[src/rtl/uart_word_bridge_pkg.sv]
// Shared types and helpers for the UART word bridge.
// Holds the FSM encoding and little-endian byte-lane access.
package uart_bridge_pkg;

   localparam int WORD_BYTES = 4;

   typedef enum logic [2:0] {
      S_IDLE,
      S_RD_POP,
      S_RD_RESP,
      S_WR_SEND,
      S_WR_RESP,
      S_RELEASE
   } state_t;

   function automatic logic [7:0] byte_lane(
      input logic [31:0] w,
      input logic [1:0]  i
   );
      return w[{i, 3'b000} +: 8];
   endfunction

   function automatic logic [31:0] set_lane(
      input logic [31:0] w,
      input logic [1:0]  i,
      input logic [7:0]  b
   );
      logic [31:0] r;
      r = w;
      r[{i, 3'b000} +: 8] = b;
      return r;
   endfunction

endpackage

[src/rtl/uart_word_bridge_if.sv]
// Byte-side and word-side signals of the UART word bridge.
// slave is the bridge; master is the UART PHY plus interpreter.
interface uart_word_bridge_if;

   logic        rx_byte_valid;
   logic [7:0]  rx_byte;
   logic [7:0]  tx_byte;
   logic        tx_byte_valid;
   logic        tx_byte_ready;
   logic        uart_rx_empty;
   logic        uart_tx_empty;
   logic        uart_read;
   logic        uart_write;
   logic [31:0] uart_write_data;
   logic [31:0] uart_read_data;
   logic        uart_response;
   logic        rx_overflow;

   modport slave (
      input  rx_byte_valid, rx_byte, tx_byte_ready,
      input  uart_read, uart_write, uart_write_data,
      output tx_byte, tx_byte_valid,
      output uart_rx_empty, uart_tx_empty,
      output uart_read_data, uart_response, rx_overflow
   );

   modport master (
      output rx_byte_valid, rx_byte, tx_byte_ready,
      output uart_read, uart_write, uart_write_data,
      input  tx_byte, tx_byte_valid,
      input  uart_rx_empty, uart_tx_empty,
      input  uart_read_data, uart_response, rx_overflow
   );

endinterface

[src/rtl/uart_word_bridge_byte_fifo.sv]
// Synchronous byte FIFO with a combinational head output.
// A pop frees a slot, so push+pop is accepted even when full.
module byte_fifo #(
   parameter  int DEPTH    = 16,
   parameter  int WIDTH    = 8,
   localparam int PTR_BITS = $clog2(DEPTH)
) (
   input  logic                clk,
   input  logic                reset,
   input  logic                push,
   input  logic [WIDTH-1:0]    din,
   input  logic                pop,
   output logic [WIDTH-1:0]    dout,
   output logic [PTR_BITS:0]   count,
   output logic                full
);

   logic [WIDTH-1:0]    mem [DEPTH];
   logic [PTR_BITS-1:0] wr_ptr;
   logic [PTR_BITS-1:0] rd_ptr;
   logic                do_push;
   logic                do_pop;

   assign full    = (count == (PTR_BITS+1)'(DEPTH));
   assign do_pop  = pop && (count != '0);
   assign do_push = push && (!full || do_pop);
   assign dout    = mem[rd_ptr];

   // pointers wrap naturally; count tracks occupancy
   always_ff @(posedge clk) begin
      if (!reset) begin
         wr_ptr <= '0;
         rd_ptr <= '0;
         count  <= '0;
      end else begin
         if (do_push) wr_ptr <= wr_ptr + 1'b1;
         if (do_pop)  rd_ptr <= rd_ptr + 1'b1;
         if (do_push && !do_pop)
            count <= count + 1'b1;
         else if (do_pop && !do_push)
            count <= count - 1'b1;
      end
   end

   // storage needs no reset; count guards reads
   always_ff @(posedge clk) begin
      if (do_push) mem[wr_ptr] <= din;
   end

endmodule

[src/rtl/uart_word_bridge.sv]
// Packs RX bytes into 32-bit command words and serialises
// 32-bit response words to the UART transmitter, LSB first.
module uart_word_bridge
   import uart_bridge_pkg::*;
#(
   parameter  int RX_FIFO_DEPTH = 16,
   localparam int RX_PTR_BITS   = $clog2(RX_FIFO_DEPTH)
) (
   input  logic         clk,
   input  logic         reset,
   uart_word_bridge_if.slave bus
);

   state_t               state;
   state_t               next_state;
   logic [1:0]           idx;
   logic [31:0]          word;
   logic [31:0]          read_data;
   logic                 response;
   logic                 overflow;
   logic [7:0]           head;
   logic [RX_PTR_BITS:0] count;
   logic                 full;
   logic                 pop;
   logic                 last;
   logic                 have_word;
   logic                 read_go;
   logic                 tx_hs;

   byte_fifo #(
      .DEPTH (RX_FIFO_DEPTH),
      .WIDTH (8)
   ) rx_fifo (
      .clk   (clk),
      .reset (reset),
      .push  (bus.rx_byte_valid),
      .din   (bus.rx_byte),
      .pop   (pop),
      .dout  (head),
      .count (count),
      .full  (full)
   );

   assign last      = (idx == 2'(WORD_BYTES - 1));
   assign have_word = (count >= (RX_PTR_BITS+1)'(WORD_BYTES));
   assign read_go   = bus.uart_read && have_word;
   assign tx_hs     = (state == S_WR_SEND) && bus.tx_byte_ready;

   // next state; reads win over writes, RELEASE waits for both levels low
   always_comb begin
      next_state = state;
      pop        = 1'b0;
      unique case (state)
         S_IDLE: begin
            if (read_go)
               next_state = S_RD_POP;
            else if (bus.uart_write)
               next_state = S_WR_SEND;
         end
         S_RD_POP: begin
            pop = 1'b1;
            if (last) next_state = S_RD_RESP;
         end
         S_RD_RESP: next_state = S_RELEASE;
         S_WR_SEND: begin
            if (tx_hs && last) next_state = S_WR_RESP;
         end
         S_WR_RESP: next_state = S_RELEASE;
         S_RELEASE: begin
            if (!bus.uart_read && !bus.uart_write)
               next_state = S_IDLE;
         end
         default: next_state = S_IDLE;
      endcase
   end

   // state register
   always_ff @(posedge clk) begin
      if (!reset) state <= S_IDLE;
      else        state <= next_state;
   end

   // byte index, word assembly/latch, response pulse, sticky overflow
   always_ff @(posedge clk) begin
      if (!reset) begin
         idx       <= '0;
         word      <= '0;
         read_data <= '0;
         response  <= 1'b0;
         overflow  <= 1'b0;
      end else begin
         response <= (next_state == S_RD_RESP) ||
                     (next_state == S_WR_RESP);
         if (bus.rx_byte_valid && full && !pop)
            overflow <= 1'b1;
         case (state)
            S_IDLE: begin
               idx <= '0;
               if (!read_go && bus.uart_write)
                  word <= bus.uart_write_data;
            end
            S_RD_POP: begin
               word <= set_lane(word, idx, head);
               idx  <= idx + 1'b1;
               if (last)
                  read_data <= set_lane(word, idx, head);
            end
            S_WR_SEND: begin
               if (tx_hs) idx <= idx + 1'b1;
            end
            default: ;
         endcase
      end
   end

   assign bus.tx_byte_valid  = (state == S_WR_SEND);
   assign bus.tx_byte        = bus.tx_byte_valid ?
                               byte_lane(word, idx) : 8'h00;
   assign bus.uart_rx_empty  = !have_word;
   assign bus.uart_tx_empty  = (state == S_IDLE);
   assign bus.uart_read_data = read_data;
   assign bus.uart_response  = response;
   assign bus.rx_overflow    = overflow;

endmodule

[src/flat_wrapper.sv]
// flat-port wrapper written by rule: the top's interface ports become plain ports
module uart_word_bridge_flat import uart_bridge_pkg::*;
#(
   parameter  int RX_FIFO_DEPTH = 16,
   localparam int RX_PTR_BITS   = $clog2(RX_FIFO_DEPTH)
)
  (clk, reset, bus_rx_byte_valid, bus_rx_byte, bus_tx_byte_ready, bus_uart_read, bus_uart_write, bus_uart_write_data, bus_tx_byte, bus_tx_byte_valid, bus_uart_rx_empty, bus_uart_tx_empty, bus_uart_read_data, bus_uart_response, bus_rx_overflow);
  uart_word_bridge_if bus_i ();
  input  logic clk;
  input  logic reset;
  input wire logic [$bits(bus_i.rx_byte_valid)-1:0] bus_rx_byte_valid;
  input wire logic [$bits(bus_i.rx_byte)-1:0] bus_rx_byte;
  input wire logic [$bits(bus_i.tx_byte_ready)-1:0] bus_tx_byte_ready;
  input wire logic [$bits(bus_i.uart_read)-1:0] bus_uart_read;
  input wire logic [$bits(bus_i.uart_write)-1:0] bus_uart_write;
  input wire logic [$bits(bus_i.uart_write_data)-1:0] bus_uart_write_data;
  output wire logic [$bits(bus_i.tx_byte)-1:0] bus_tx_byte;
  output wire logic [$bits(bus_i.tx_byte_valid)-1:0] bus_tx_byte_valid;
  output wire logic [$bits(bus_i.uart_rx_empty)-1:0] bus_uart_rx_empty;
  output wire logic [$bits(bus_i.uart_tx_empty)-1:0] bus_uart_tx_empty;
  output wire logic [$bits(bus_i.uart_read_data)-1:0] bus_uart_read_data;
  output wire logic [$bits(bus_i.uart_response)-1:0] bus_uart_response;
  output wire logic [$bits(bus_i.rx_overflow)-1:0] bus_rx_overflow;
  assign bus_i.rx_byte_valid = bus_rx_byte_valid;
  assign bus_i.rx_byte = bus_rx_byte;
  assign bus_i.tx_byte_ready = bus_tx_byte_ready;
  assign bus_i.uart_read = bus_uart_read;
  assign bus_i.uart_write = bus_uart_write;
  assign bus_i.uart_write_data = bus_uart_write_data;
  assign bus_tx_byte = bus_i.tx_byte;
  assign bus_tx_byte_valid = bus_i.tx_byte_valid;
  assign bus_uart_rx_empty = bus_i.uart_rx_empty;
  assign bus_uart_tx_empty = bus_i.uart_tx_empty;
  assign bus_uart_read_data = bus_i.uart_read_data;
  assign bus_uart_response = bus_i.uart_response;
  assign bus_rx_overflow = bus_i.rx_overflow;
  uart_word_bridge #(.RX_FIFO_DEPTH(RX_FIFO_DEPTH)) u_core (.clk(clk), .reset(reset), .bus(bus_i));
endmodule
[config.mk]
export PLATFORM = ihp-sg13g2
export DESIGN_NAME = uart_word_bridge_flat
export DESIGN_NICKNAME = d
export VERILOG_FILES = /design/src/rtl/uart_word_bridge_pkg.sv /design/src/rtl/uart_word_bridge_if.sv /design/src/rtl/uart_word_bridge_byte_fifo.sv /design/src/rtl/uart_word_bridge.sv /design/src/flat_wrapper.sv
export SDC_FILE = /design/constraint.sdc
export NUM_CORES = 1
export LEC_CHECK = 0
export ABC_AREA = 0
export BUFFER_PORTS_ARGS = -buffer_cell sg13g2_buf_4
export CAP_MARGIN = 5
export CORE_MARGIN = 25
export CORE_UTILIZATION = 60
export DETAILED_ROUTE_END_ITERATION = 8
export PLACE_DENSITY_LB_ADDON = 0.08
export SLEW_MARGIN = 0
export SYNTH_ARGS = -nofsm -noshare
export SYNTH_HDL_FRONTEND = slang
export SYNTH_SLANG_ARGS = --single-unit
[constraint.sdc]
create_clock -name clk -period 2.4 [get_ports clk]
set_input_delay 0.12 -clock clk [delete_from_list [all_inputs] [get_ports clk]]
set_output_delay 0.12 -clock clk [all_outputs]
set_load 0.05 [all_outputs]
# After elaboration in Yosys (flattened, before gate mapping)
# Memories as Yosys holds them, arrays and structs flattened. A register that Yosys moved wholly into a read port is not among the register bits.
# Cells that the tools add are included.
# totals
ff_bits,84
latch_bits,0
ramBits,128
rom_bits,0
input_bits,46
output_inout_bits,45
wordCells,80
mem_count,1
# op_classes
addsub,6
mul,0
div_mod_pow,0
magnitude_cmp,1
eq_ne,11
shift,3
muxes,19
bitwise_logic,0
reduce_logical,30
# mem_list
memory,depth,width,read_ports,rd_ports_with_merged_regs,write_ports,line_no,rtl
u_core.rx_fifo.mem,16,8,1,1,1,uart_word_bridge_byte_fifo.sv:18,logic [WIDTH-1:0] mem [DEPTH];
# op_table
operator,n
32-bit case mux with 2 select lines,1
32-bit bitwise mux,1
32-bit 2-to-1 mux,1
"8-bit by 7-bit variable shift with 32-bit output, first input constant",1
32-bit by 6-bit indexed part select with 8-bit output,1
8-bit by 7-bit indexed part select with 32-bit output,1
3-bit 2-to-1 mux,5
3-bit case mux with 5 select lines,1
1-bit logical AND,11
5-bit 2-to-1 mux,2
"3-bit by 2-bit equality test with 1-bit output, second input constant",3
"3-bit equality test, second input constant",3
"4-bit by 1-bit adder with 4-bit output, second input constant",2
1-bit zero test,8
4-bit 2-to-1 mux,2
8-bit 2-to-1 mux,1
5-bit negator with 7-bit output,1
2-bit case mux with 3 select lines,1
2-bit AND reduction,3
"5-bit by 1-bit adder with 5-bit output, second input constant",1
"5-bit equality test, second input constant",1
"5-bit by 3-bit >= comparator with 1-bit output, second input constant",1
5-bit nonzero test,1
"5-bit by 1-bit subtractor with 5-bit output, second input constant",1
other kinds (12),16

# Longest topological paths before layout
# Gate-level depths: netlist of run 1.
# depth
word_depth,9
ltp_mapped,10

# Hierarchy
# A second synthesis of run 1 with hierarchy kept.
# hier_totals
cells_unflattened,931
hier_area_um2,20146.6
# modules_own_cells
module,instances,cells_each,area_per_inst_um2
byte_fifo,1,475,12660.8
uart_word_bridge,1,456,7485.9

# Worst setup path after synthesis of run 1
# No wires, ideal clock.
# synth_path
path_kind,reg-to-reg
start,register u_core.state[2]
end,register u_core.word[24]
setup_time_ps,126
arrival_time_ps,1156
required_time_ps,2274
slack_ps,1118
stages_incl_launch_ff,8
path_buffers,2
synth_period_minus_slack_ps,1282
cell_sequence,dfrbpq_1 > buf_2 > or2_1 > buf_2 > nor2_2 > a21oi_1 > a22oi_1 > a21oi_1
# synth_via
elab_chain_len,3
elab_cells_between_ends,6
classes_between,eq/ne: 2; mux: 1; reduce/logical: 3
# synth_rtl
item,line_no,rtl
"start, declared",uart_word_bridge.sv:14,state_t state;
"start signal, assigned",uart_word_bridge.sv:80,else state <= next_state;
3-bit zero test *,n/a,
via bus_uart_tx_empty,flat_wrapper.sv:20,output wire logic [$bits(bus_i.uart_tx_empty)-1:0] bus_uart_tx_empty;
2-bit by 1-bit inequality test with 1-bit output (no source line) or 2-bit nonzero test (tied branches),n/a,
2-bit AND reduction (no source line),n/a,
"end signal, assigned",uart_word_bridge.sv:100,word <= bus.uart_write_data;
"end signal, assigned",uart_word_bridge.sv:103,"word <= set_lane(word, idx, head);"
"end, declared",uart_word_bridge.sv:17,logic [31:0] word;
# Mark *: on every way through the listed nets, which the timed path passes. The rest lies on a longest branch.
# A chain may end at the register's enable or synchronous reset.

# Worst setup path after layout of run 1
# layout_path
start,register u_core.state[2]
end,memory u_core.rx_fifo.mem[14][0]
# layout_via
elab_chain_len,7
# layout_rtl
item,line_no,rtl
3-bit by 1-bit equality test with 1-bit output,n/a,
1-bit 2-to-1 mux,uart_word_bridge.sv:53,unique case (state)
1-bit logical AND,uart_word_bridge_byte_fifo.sv:25,assign do_pop = pop && (count != '0);
1-bit logical OR,uart_word_bridge_byte_fifo.sv:26,assign do_push = push && (!full || do_pop);
1-bit logical AND,uart_word_bridge_byte_fifo.sv:26,
1-bit 2-to-1 mux,uart_word_bridge_byte_fifo.sv:47,if (do_push) mem[wr_ptr] <= din;
1-bit 2-to-1 mux (implied by the code),uart_word_bridge_byte_fifo.sv:47,
"end, declared",uart_word_bridge_byte_fifo.sv:18,
# No other way between the ends.

==> summary.md, run 1 <==
| Metric | Value |
|---|---|
| Metal4 WL | a little over 1 mm |
| CP startpoint | u_core.state[2]$_SDFF_PN0_ |
| R2R Setup Slk | approximately 0.70 ns |
| PwrDens | 419 nW/um^2 |
| Worst min-delay path class | in2reg |
| Slowest-stage cell, CP | nand3_1 |
| Relative slew slack | between 70% and 80% |
| Via count | 7478 |
| CP delay by family, top | simple AND/OR/NAND/NOR gates |
| Fin crit share | a little over two thirds |
| Status | finished, final reports clean |
| Clock Power Share | roughly 29% |
| Yosys reg bits | 216 |
| Reg clk slew, reported paths | around 0.030 ns |
| Placer Congestion | around 0.55 |
| Final Hold Vio Count | 0 |
| Vias in the first global route | a little under 8k |
| Seq pwr share | about 57% |
| Final setup viols | 0 |
| Post-route cell area | 23300 um^2 |
| RSZ-0062 raised after global routing | false |
| Chip width | 228 um |
| Post-CTS setup repair buffer count | 0 |
| Inst Count DP | ~1.2k |
| Synth warn | 1 |
| Crit-path cells | nor2_2 > nand2_1 > a21oi_1 > nand3_1 > mux2_1 |
| Drt pass-1 iters | 5 |
| Data arrival, critical path | roughly 1.9 ns |
| Area grow syn2layout | 22.7% |
| Internal power | slightly below 8000 uW |
| First-pass GRT wire length | 56.6 mm |
| CTS tree | built |
| Final Non-Filler Cells | between 1k and 1.5k |
| Worst-Skew Late Latency | about 0.3 ns |
| Via density | ~6.0 |
| Antenna violations before repair | 0 |
| Final wirelength | ~37 mm |
| Total congestion overflow | 0 |
| Crit-path max cell delay | roughly 0.56 ns |
| Fin. max-slew vios | 0 |
| Combinational power share | 13.6% |
| Worst slew pin tran | just over 0.6 ns |
| DRC Markers | 0 |
| WP depth | 5 |
| Routed wire per std cell | approximately 30 um |
| Yosys top cell area share | a little under three fifths |
| DR top layer | Metal5 |
| Synth area leaders | dfrbpq_1 56%, mux2_1 13%, mux4_1 8.0%, nand2_1 3.8%, a21oi_1 2.5% |
| Crit path buffers/inverters | 0 |
| Tmin final | between 1.5 and 2 ns |
| P_leak | 0.640 uW |
| Crit-path max FO | 8 |
| WS Path Type | reg2reg |
| CTS H-tree depth | 2 |
| Layout Skew | roughly 0.0066 ns |
| Critical R2R Launch | u_core.state[2]$_SDFF_PN0_ |
| Wire length on Metal3 | approximately 16 mm |
| Post-synth top cells | 216 x dfrbpq_1, 134 x mux2_1, 100 x nand2_1, 56 x buf_1, 53 x a21oi_1 |
| Max-cap violations | 0 |
| Die ar. | about 52000 um^2 |
| Critical Path RT | about 2.6 ns |
| Count leader, synth | dfrbpq_1 |
| Longest Clk Path Bufs | 3 |
| Syn Area/Cell | around 21 um^2 |
| Switching share of total power | 19.7% |
| Synth area leader | dfrbpq_1 |
| Die Y | ~230 um |
| Tap cells | 0 |
| Placeable Area | roughly 31000 um^2 |
| Root Buffer | buf_8 |
| Main synth FF type | dfrbpq_1 |
| PnR worst setup slack | around 0.70 ns |
| DR iter-0 viols | around 370 |
| Dpl ws | 0.736 ns |
| Port Buffers | 90 |
| Post-Syn Instances | 900 |
| Number of nets in the layout | about 1.3k |
| Post-synth cell types | 34 |
| CTS sink cnt | roughly 220 |
| Post-synthesis cell area | roughly 19000 um^2 |
| VDD IR max | 0.00556 V |
| Worst Hold Slack | ~0.015 ns |
| CTS resizes | 0 |
| Sequential area share after synthesis | between 50% and 60% |
| TritonCTS Buffers | 32 |
| Initial core utilization | 61.6% |
| Startpoint Class | flip-flop |
| Area after DPL | 21700 um^2 |
| Fin Setup TNS | 0 ns |
| Post-DP HPWL | between 20 and 30 mm |
| Metal2 WL | 19.8 mm |
| Critical path endpoint | u_core.rx_fifo.mem[14][0]$_DFFE_PP_ |
| Share of layout cells above drive strength 1 | 10.6% |
| Reg2reg path depth | 5 |
| Max-fanout violation count | 0 |
| Reg-to-Reg End | u_core.rx_fifo.mem[14][0]$_DFFE_PP_ |
| # IOs | slightly above 90 |
| Worst Setup End Kind | flip-flop |
| Gr usage total | 9.46% |
| Post-route ant nets | 0 |
| Achievable frequency | a little under 0.6 GHz |
| # diodes | 0 |
| Row Count | 46 |
| Switch Pwr | between 1500 and 2000 uW |
| Largest net degree at the start of global routing | 9 |
-- stage by stage --
step                total power, uW  util (%)
CTS                            9770      75.2
global placement               6890      70.2
finish                         9790      75.6
floorplan                      6550         -
global route                  10100      75.6
detailed placement             6920      70.2
-- what timing repair did --
item	in CTS	in global routing
hold buffers	10	7
hold endpoints to repair	10	9
setup endpoints to repair	0	0
-- logic make-up (layout without fill, tap and decap cells) --
| group | after synthesis | in the layout | synth area share, % |
|---|---|---|---|
| XOR/XNOR | 6 | 6 | 0.458 |
| AO/OA/AOI/OAI | 131 | 131 | 6.72 |
| other | 1 | 216 | 0.0382 |
| AND/OR/NAND/NOR | 272 | 272 | 12.0 |
| flip-flops | 216 | 216 | 55.6 |
| multiplexers | 174 | 174 | 20.8 |
| buffers and inverters | 100 | 228 | 4.40 |
-- sequential cells by signal, summed over array words and instances (netlist names), 2 cells and up, named ones only --
signal / count
u_core.rx_fifo.mem: 128
u_core.bus.uart_read_data: 32
u_core.word: 32
u_core.rx_fifo.count: 5
u_core.rx_fifo.rd_ptr: 4
u_core.rx_fifo.wr_ptr: 4
u_core.state: 3
u_core.idx: 2
-- layer usage --
layer / track usage (%) / vias to the layer above
Metal1: - / 3853
Metal2: 23.8 / 3468
Metal3: 14.9 / 151
Metal4: 0.0169 / 6
Metal5: 0 / -
-- cells in the final DEF (no fill, tap or decap), types with 3 or more instances in the layout --
cell,count
or3_1,4
dlygate4sd3_1,17
nor2_2,3
buf_8,5
nor2b_1,20
nand4_1,3
xnor2_1,4
dfrbpq_1,216
buf_16,28
nand2_1,100
nand3_1,32
nor3_1,9
a22oi_1,29
buf_1,73
mux4_1,40
nor2_1,39
tiehi,216
and2_1,18
or2_1,14
a221oi_1,4
a21oi_1,53
mux2_1,134
buf_4,91
o21ai_1,41
nand2b_1,22
a21o_1,3
inv_1,12
-- worst min path at each step --
stage / start / to / slack [ns] / cells after the start
final: bus_uart_write_data[20] / u_core.word[20]$_SDFFE_PN0P_ / 0.02 / 3
after global routing: bus_rx_byte[6] / u_core.rx_fifo.mem[8][6]$_DFFE_PP_ / 0.001 / 2
after CTS: bus_rx_byte[5] / u_core.rx_fifo.mem[1][5]$_DFFE_PP_ / 0.002 / 2
after detailed placement: u_core.bus.uart_read_data[29]$_SDFFE_PN0P_ / u_core.bus.uart_read_data[29]$_SDFFE_PN0P_ / 0.29 / 2
after global placement: u_core.bus.uart_read_data[31]$_SDFFE_PN0P_ / u_core.bus.uart_read_data[31]$_SDFFE_PN0P_ / 0.28 / 2
after floorplan: bus_uart_write_data[0] / u_core.word[0]$_SDFFE_PN0P_ / 0.23 / 2
-- final cells by class --
cell class / count / area [um^2]
clock buffers: 33 / 1390
tie cells: 216 / 1570
multi-input cells: 583 / 7600
flip-flops and latches: 216 / 10600
repair buffers: 183 / 2150
inverters: 12 / 65.3
fillers: 1226 / 7530
-- power by group through the flow --
stage | Clock [uW] | Sequential [uW] | Combinational [uW]
2_1_floorplan | 0 | 5540 | 1020
3_3_place_gp | 0 | 5630 | 1260
3_5_place_dp | 0 | 5640 | 1280
4_1_cts | 2860 | 5600 | 1300
5_1_grt | 2980 | 5630 | 1450
6_report | 2860 | 5600 | 1330
-- worst register-to-register path, stage delays in order, from the launching register on --
cell	delay (ns)
dfrbpq_1	0.23
nor2_2	0.17
nand2_1	0.16
a21oi_1	0.21
nand3_1	0.56
mux2_1	0.25
Power figures use the tool's default switching activity.
==> run 2, diff against run 1 <==
--- a/config.mk
+++ b/config.mk
@@ -9,7 +9,7 @@
 export BUFFER_PORTS_ARGS = -buffer_cell sg13g2_buf_4
 export CAP_MARGIN = 5
 export CORE_MARGIN = 25
-export CORE_UTILIZATION = 60
+export CORE_UTILIZATION = 59
 export DETAILED_ROUTE_END_ITERATION = 8
 export PLACE_DENSITY_LB_ADDON = 0.08
 export SLEW_MARGIN = 0
==> constraint.sdc (replaced) <==
create_clock -name clk -period 1.6 [get_ports clk]
set_input_delay 0.08 -clock clk [delete_from_list [all_inputs] [get_ports clk]]
set_output_delay 0.08 -clock clk [all_outputs]
set_load 0.05 [all_outputs]
==> summary.md, run 2 (synthesis results as in run 1) <==
| Metric | Value |
|---|---|
| Final Hold Vio Count | 0 |
| Total power | between 10000 and 15000 uW |
| Row Count | 47 |
| Tmin final | approximately 1.5 ns |
| Reg clk slew, reported paths | about 0.03 ns |
| Root Buffer | buf_8 |
| Layout Skew | between 0.01 and 0.015 ns |
| Data arrival, critical path | approximately 1.4 ns |
| Via density | ~6 |
| Vias in the first global route | roughly 8k |
| Fin Setup TNS | 0 ns |
| Worst min-delay path class | in2reg |
| Commonest cells after routing, fill and taps aside | 216 x dfrbpq_1, 216 x tiehi, 134 x mux2_1 |
| Chip width | ~230 um |
| Post-CTS setup repair buffer count | 0 |
| Initial core utilization | between 50% and 60% |
| Max-fanout violation count | 0 |
| Max FFs per register | approximately 130 |
| Relative slew slack | between 80 and 90% |
| Die ar. | ~53000 um^2 |
| VDD IR max | approximately 0.01 V |
| Worst-Skew Late Latency | roughly 0.3 ns |
| Startpoint Class | flip-flop |
| Max-cap violations | 0 |
| Crit-path max FO | 8 |
| CTS tree | built |
| Total congestion overflow | 0 |
| Final setup viols | 0 |
| Via count | approximately 7.5k |
| First-pass GRT wire length | approximately 56 mm |
| Status | finished, final reports clean |
| Number of nets in the layout | roughly 1.3k |
| Placeable Area | between 30000 and 40000 um^2 |
| RSZ-0062 raised after global routing | false |
| Worst slew pin tran | around 0.49 ns |
| Fin crit share | between 90 and 100% |
| Drt pass-1 iters | 5 |
| Routed wire per std cell | 28.6 um |
| TritonCTS Buffers | 32 |
| # diodes | 0 |
| Longest Clk Path Bufs | 3 |
| Fin. max-slew vios | 0 |
| CTS sink cnt | around 220 |
| Post-route ant nets | 0 |
| Area grow syn2layout | 25.3% |
| CTS H-tree depth | 2 |
| Tap cells | 0 |
| P_leak | approximately 0.67 uW |
| Reg with most FFs | u_core.rx_fifo.mem |
| # IOs | 91 |
| Placer Congestion | 0.519 |
| Die Y | 230 um |
| DR iter-0 viols | 374 |
| Port Buffers | 90 |
| Post-DP HPWL | about 28 mm |
| Gr usage total | under 10% |
| Final wirelength | approximately 37 mm |
| Worst Setup End Kind | output port |
| Share of layout cells above drive strength 1 | between 10% and 20% |
| WS Path Type | reg2out |
| PwrDens | 616 nW/um^2 |
| Antenna violations before repair | 0 |
| DRC Markers | 0 |
| Critical Path RT | between 1.5 and 2 ns |
| Largest net degree at the start of global routing | 9 |
| Achievable frequency | ~0.68 GHz |
run 2: path summary, 6_finish.rpt:
check	from	end	slack, ns	cells after the start
max reg2reg	u_core.rx_fifo.count[2]$_SDFFE_PN0P_	u_core.word[29]$_SDFFE_PN0P_	0.13	7
min	bus_uart_write_data[27]	u_core.word[27]$_SDFFE_PN0P_	0.02	3
min reg2reg	u_core.bus.uart_read_data[9]$_SDFFE_PN0P_	u_core.bus.uart_read_data[9]$_SDFFE_PN0P_	0.30	2
max	u_core.idx[1]$_SDFFE_PN0P_	bus_tx_byte[1]	0.12	4
run 2: final cells by class:
class	count	area, um^2
clock buffer	33	1390
multi-input combinational	583	7600
inverter	12	65.3
timing repair buffer	216	2630
sequential	216	10600
fill	1312	7980
tie	216	1570
run 2: through the flow:
stage | hold WS (ns) | utilization [%] | setup WS (ns) | area (um^2) | instances
6_report | 0.0204 | 74.9 | 0.120 | 23800 | 1276
5_1_grt | 0.00231 | 74.9 | 0.00695 | 23800 | 1276
4_1_cts | 0.000898 | 74.9 | 0.107 | 23800 | 1275
3_5_place_dp | 0.265 | 69.0 | 0.151 | 21900 | 1212
2_1_floorplan | 0.193 | - | 0.318 | 20600 | 1115
3_3_place_gp | 0.263 | 69.0 | 0.164 | 21900 | 1212
run 2: report_power, final:
| part | internal (uW) | switching, uW |
|---|---|---|
| combinational | 975 | 1060 |
| clock | 2760 | 1490 |
| sequential | 8100 | 309 |
run 2: per-layer routing:
metal | wire [um] | vias up | global-route usage (%)
Metal4 | 1080 | 0 | 0.151
Metal2 | 19400 | 3445 | 23.1
Metal1 | - | 3914 | -
Metal5 | 0 | - | 0
Metal3 | 16100 | 129 | 14.2
run 2: critical path, stage by stage, from the launching register on:
cell and delay (ns):
dfrbpq_1 0.25, buf_1 0.30, mux4_1 0.24, nor2b_1 0.14, buf_4 0.16
run 2: timing repair:
item | in CTS | in global routing
hold endpoints to repair | 34 | 1
hold buffers | 30 | 1
gates resized for setup | 1 | 0
setup endpoints to repair | 3 | 0
==> run 3, diff against run 2 <==
--- a/config.mk
+++ b/config.mk
@@ -9,7 +9,8 @@
 export BUFFER_PORTS_ARGS = -buffer_cell sg13g2_buf_4
 export CAP_MARGIN = 5
 export CORE_MARGIN = 25
-export CORE_UTILIZATION = 59
+export CORE_UTILIZATION = 60
+export CTS_CLUSTER_SIZE = 7
 export DETAILED_ROUTE_END_ITERATION = 8
 export PLACE_DENSITY_LB_ADDON = 0.08
 export SLEW_MARGIN = 0
==> constraint.sdc (replaced) <==
create_clock -name clk -period 1.9 [get_ports clk]
set_input_delay 0.095 -clock clk [delete_from_list [all_inputs] [get_ports clk]]
set_output_delay 0.095 -clock clk [all_outputs]
set_load 0.05 [all_outputs]
==> summary.md, run 3 (synthesis results as in run 1) <==
| Metric | Value |
|---|---|
| Total power | about 13000 uW |
| Total congestion overflow | 0 |
| Drt pass-1 iters | 5 |
| CTS tree | built |
| P_leak | between 0.6 and 0.7 uW |
| Row Count | between 40 and 50 |
| Routed wire per std cell | 29.2 um |
| Worst min-delay path class | in2reg |
| Startpoint Class | flip-flop |
| # IOs | a little over 90 |
| Share of layout cells above drive strength 1 | between 10% and 20% |
| Antenna violations before repair | 0 |
| Reg clk slew, reported paths | 0.02 ns |
| Layout Skew | 0.00700 ns |
| CTS resizes | 0 |
| Post-route cell area | about 24000 um^2 |
| CTS H-tree depth | 3 |
| Commonest cells after routing, fill and taps aside | 216 x dfrbpq_1, 216 x tiehi, 134 x mux2_1 |
| PwrDens | between 500 and 600 nW/um^2 |
| Reg-to-Reg End | u_core.word[13]$_SDFFE_PN0P_ |
| WS Path Type | reg2reg |
| Final wirelength | around 37 mm |
| Wire length on Metal3 | about 16 mm |
| Metal4 WL | between 1 and 1.5 mm |
| HP Start | bus_uart_write_data[7] |
| Longest Clk Path Bufs | 3 |
| Tap cells | 0 |
| Via density | around 6 |
| Root Buffer | buf_8 |
| Reg2reg path depth | 7 |
| R2R Setup Slk | about 0.26 ns |
| Final Hold Vio Count | 0 |
| Inst Count DP | between 1k and 1.5k |
| Reg with most FFs | u_core.rx_fifo.mem |
| Fin crit share | between 80% and 90% |
| Final setup viols | 0 |
| Die ar. | ~52000 um^2 |
| Chip width | roughly 230 um |
| Post-route ant nets | 0 |
| Area grow syn2layout | 25.1% |
| Placer Congestion | roughly 0.55 |
| VDD IR max | 0.00502 V |
| First-pass GRT wire length | between 50 and 60 mm |
| Max FFs per register | 128 |
| Metal2 WL | between 15 and 20 mm |
| Max-cap violations | 0 |
| Filler instances | 1200 |
| Largest net degree at the start of global routing | 9 |
| Hold Path Depth | 3 |
| Area after DPL | 21800 um^2 |
| Worst slew pin tran | a little over 0.5 ns |
| Status | finished, final reports clean |
| DRC Markers | 0 |
| Initial core utilization | about three fifths |
| Critical Path RT | 2.05 ns |
| Worst-Skew Late Latency | around 0.29 ns |
| Die Y | about 230 um |
| Vias in the first global route | 7937 |
| Number of nets in the layout | 1306 |
| Placeable Area | 30900 um^2 |
| Worst Setup End Kind | flip-flop |
| Via count | 7473 |
| Crit-path max FO | 8 |
| RSZ-0062 raised after global routing | false |
| Port Buffers | 90 |
| Final Non-Filler Cells | between 1k and 1.5k |
| DR iter-0 viols | between 400 and 500 |
| Gr usage total | 9.49% |
| Post-DP HPWL | roughly 28 mm |
| Max-fanout violation count | 0 |
| Tmin final | around 1.6 ns |
| CTS sink cnt | 216 |
| Fin. max-slew vios | 0 |
| Fin Setup TNS | 0 ns |
| Achievable frequency | ~0.61 GHz |
| Data arrival, critical path | between 1.5 and 2 ns |
| # diodes | 0 |
| Relative slew slack | about four fifths |
| Hold path endpoint | u_core.word[7]$_SDFFE_PN0P_ |
| TritonCTS Buffers | 40 |
==> run 3: cell count changes in the layout (fill, tap and decap cells not counted), moves of 2 or more <==
cell	change
buf_1	-2
buf_16	+4
buf_2	-11
dlygate4sd3_1	-12
buf_8	+3
==> run 3: worst max-delay path by stage <==
stage | start | end | slack (ns) | depth (start not counted)
2_1_floorplan | u_core.state[2]$_SDFF_PN0_ | u_core.word[24]$_SDFFE_PN0P_ | 0.62 | 7
3_3_place_gp | u_core.rx_fifo.count[0]$_SDFFE_PN0P_ | u_core.rx_fifo.mem[11][7]$_DFFE_PP_ | 0.38 | 5
3_5_place_dp | u_core.rx_fifo.count[0]$_SDFFE_PN0P_ | u_core.rx_fifo.mem[1][7]$_DFFE_PP_ | 0.35 | 6
4_1_cts | u_core.idx[0]$_SDFFE_PN0P_ | bus_tx_byte[7] | 0.24 | 5
5_1_grt | u_core.idx[0]$_SDFFE_PN0P_ | bus_tx_byte[6] | 0.15 | 5
6_report | flip-flop | u_core.word[13]$_SDFFE_PN0P_ | 0.26 | 7
==> run 3: power by group <==
group	switching, uW	internal [uW]
clock	1370	2790
sequential	256	6820
combinational	850	760
==> run 3: final cells by class <==
cell class | count | area [um^2] | share of cell area, %
inverter | 12 | 65.3 | 0.275
sequential | 216 | 10600 | 44.5
multi-input combinational | 583 | 7600 | 31.9
tie | 216 | 1570 | 6.59
clock buffer | 41 | 1660 | 6.99
timing repair buffer | 191 | 2310 | 9.71
clock inverter | 1 | 5.44 | 0.0229
==> run 3: critical path, cell delays in order, from the launching register on <==
cell and delay (ns):
dfrbpq_1 0.34, buf_2 0.21, buf_8 0.13, mux4_1 0.25, a22oi_1 0.11, nand2_1 0.23, nand2b_1 0.13, nand3_1 0.10
==> run 3: through the flow <==
step                      setup WS, ns  utilization (%)  hold WS (ns)
after CTS                        0.245             77.0       0.00128
after detailed placement         0.348             70.6         0.280
after global placement           0.384             70.6         0.276
final                            0.256             77.0        0.0167
after floorplan                  0.618                -         0.208
after global routing             0.155             77.0       0.00131
==> run 3: metal layers <==
| metal | part of all wire (%) | GRT usage, % | up-vias |
|---|---|---|---|
| Metal1 | - | - | 3881 |
| Metal2 | 54 | 24.2 | 3431 |
| Metal3 | 43 | 14.5 | 161 |
| Metal4 | 3.0 | 0.339 | 0 |
| Metal5 | 0 | 0 | - |
==> run 3: timing repair <==
| item | CTS | global route |
|---|---|---|
| endpoints found under the hold margin | 21 | 2 |
| setup buffers | 0 | 0 |
| hold buffers | 18 | 1 |
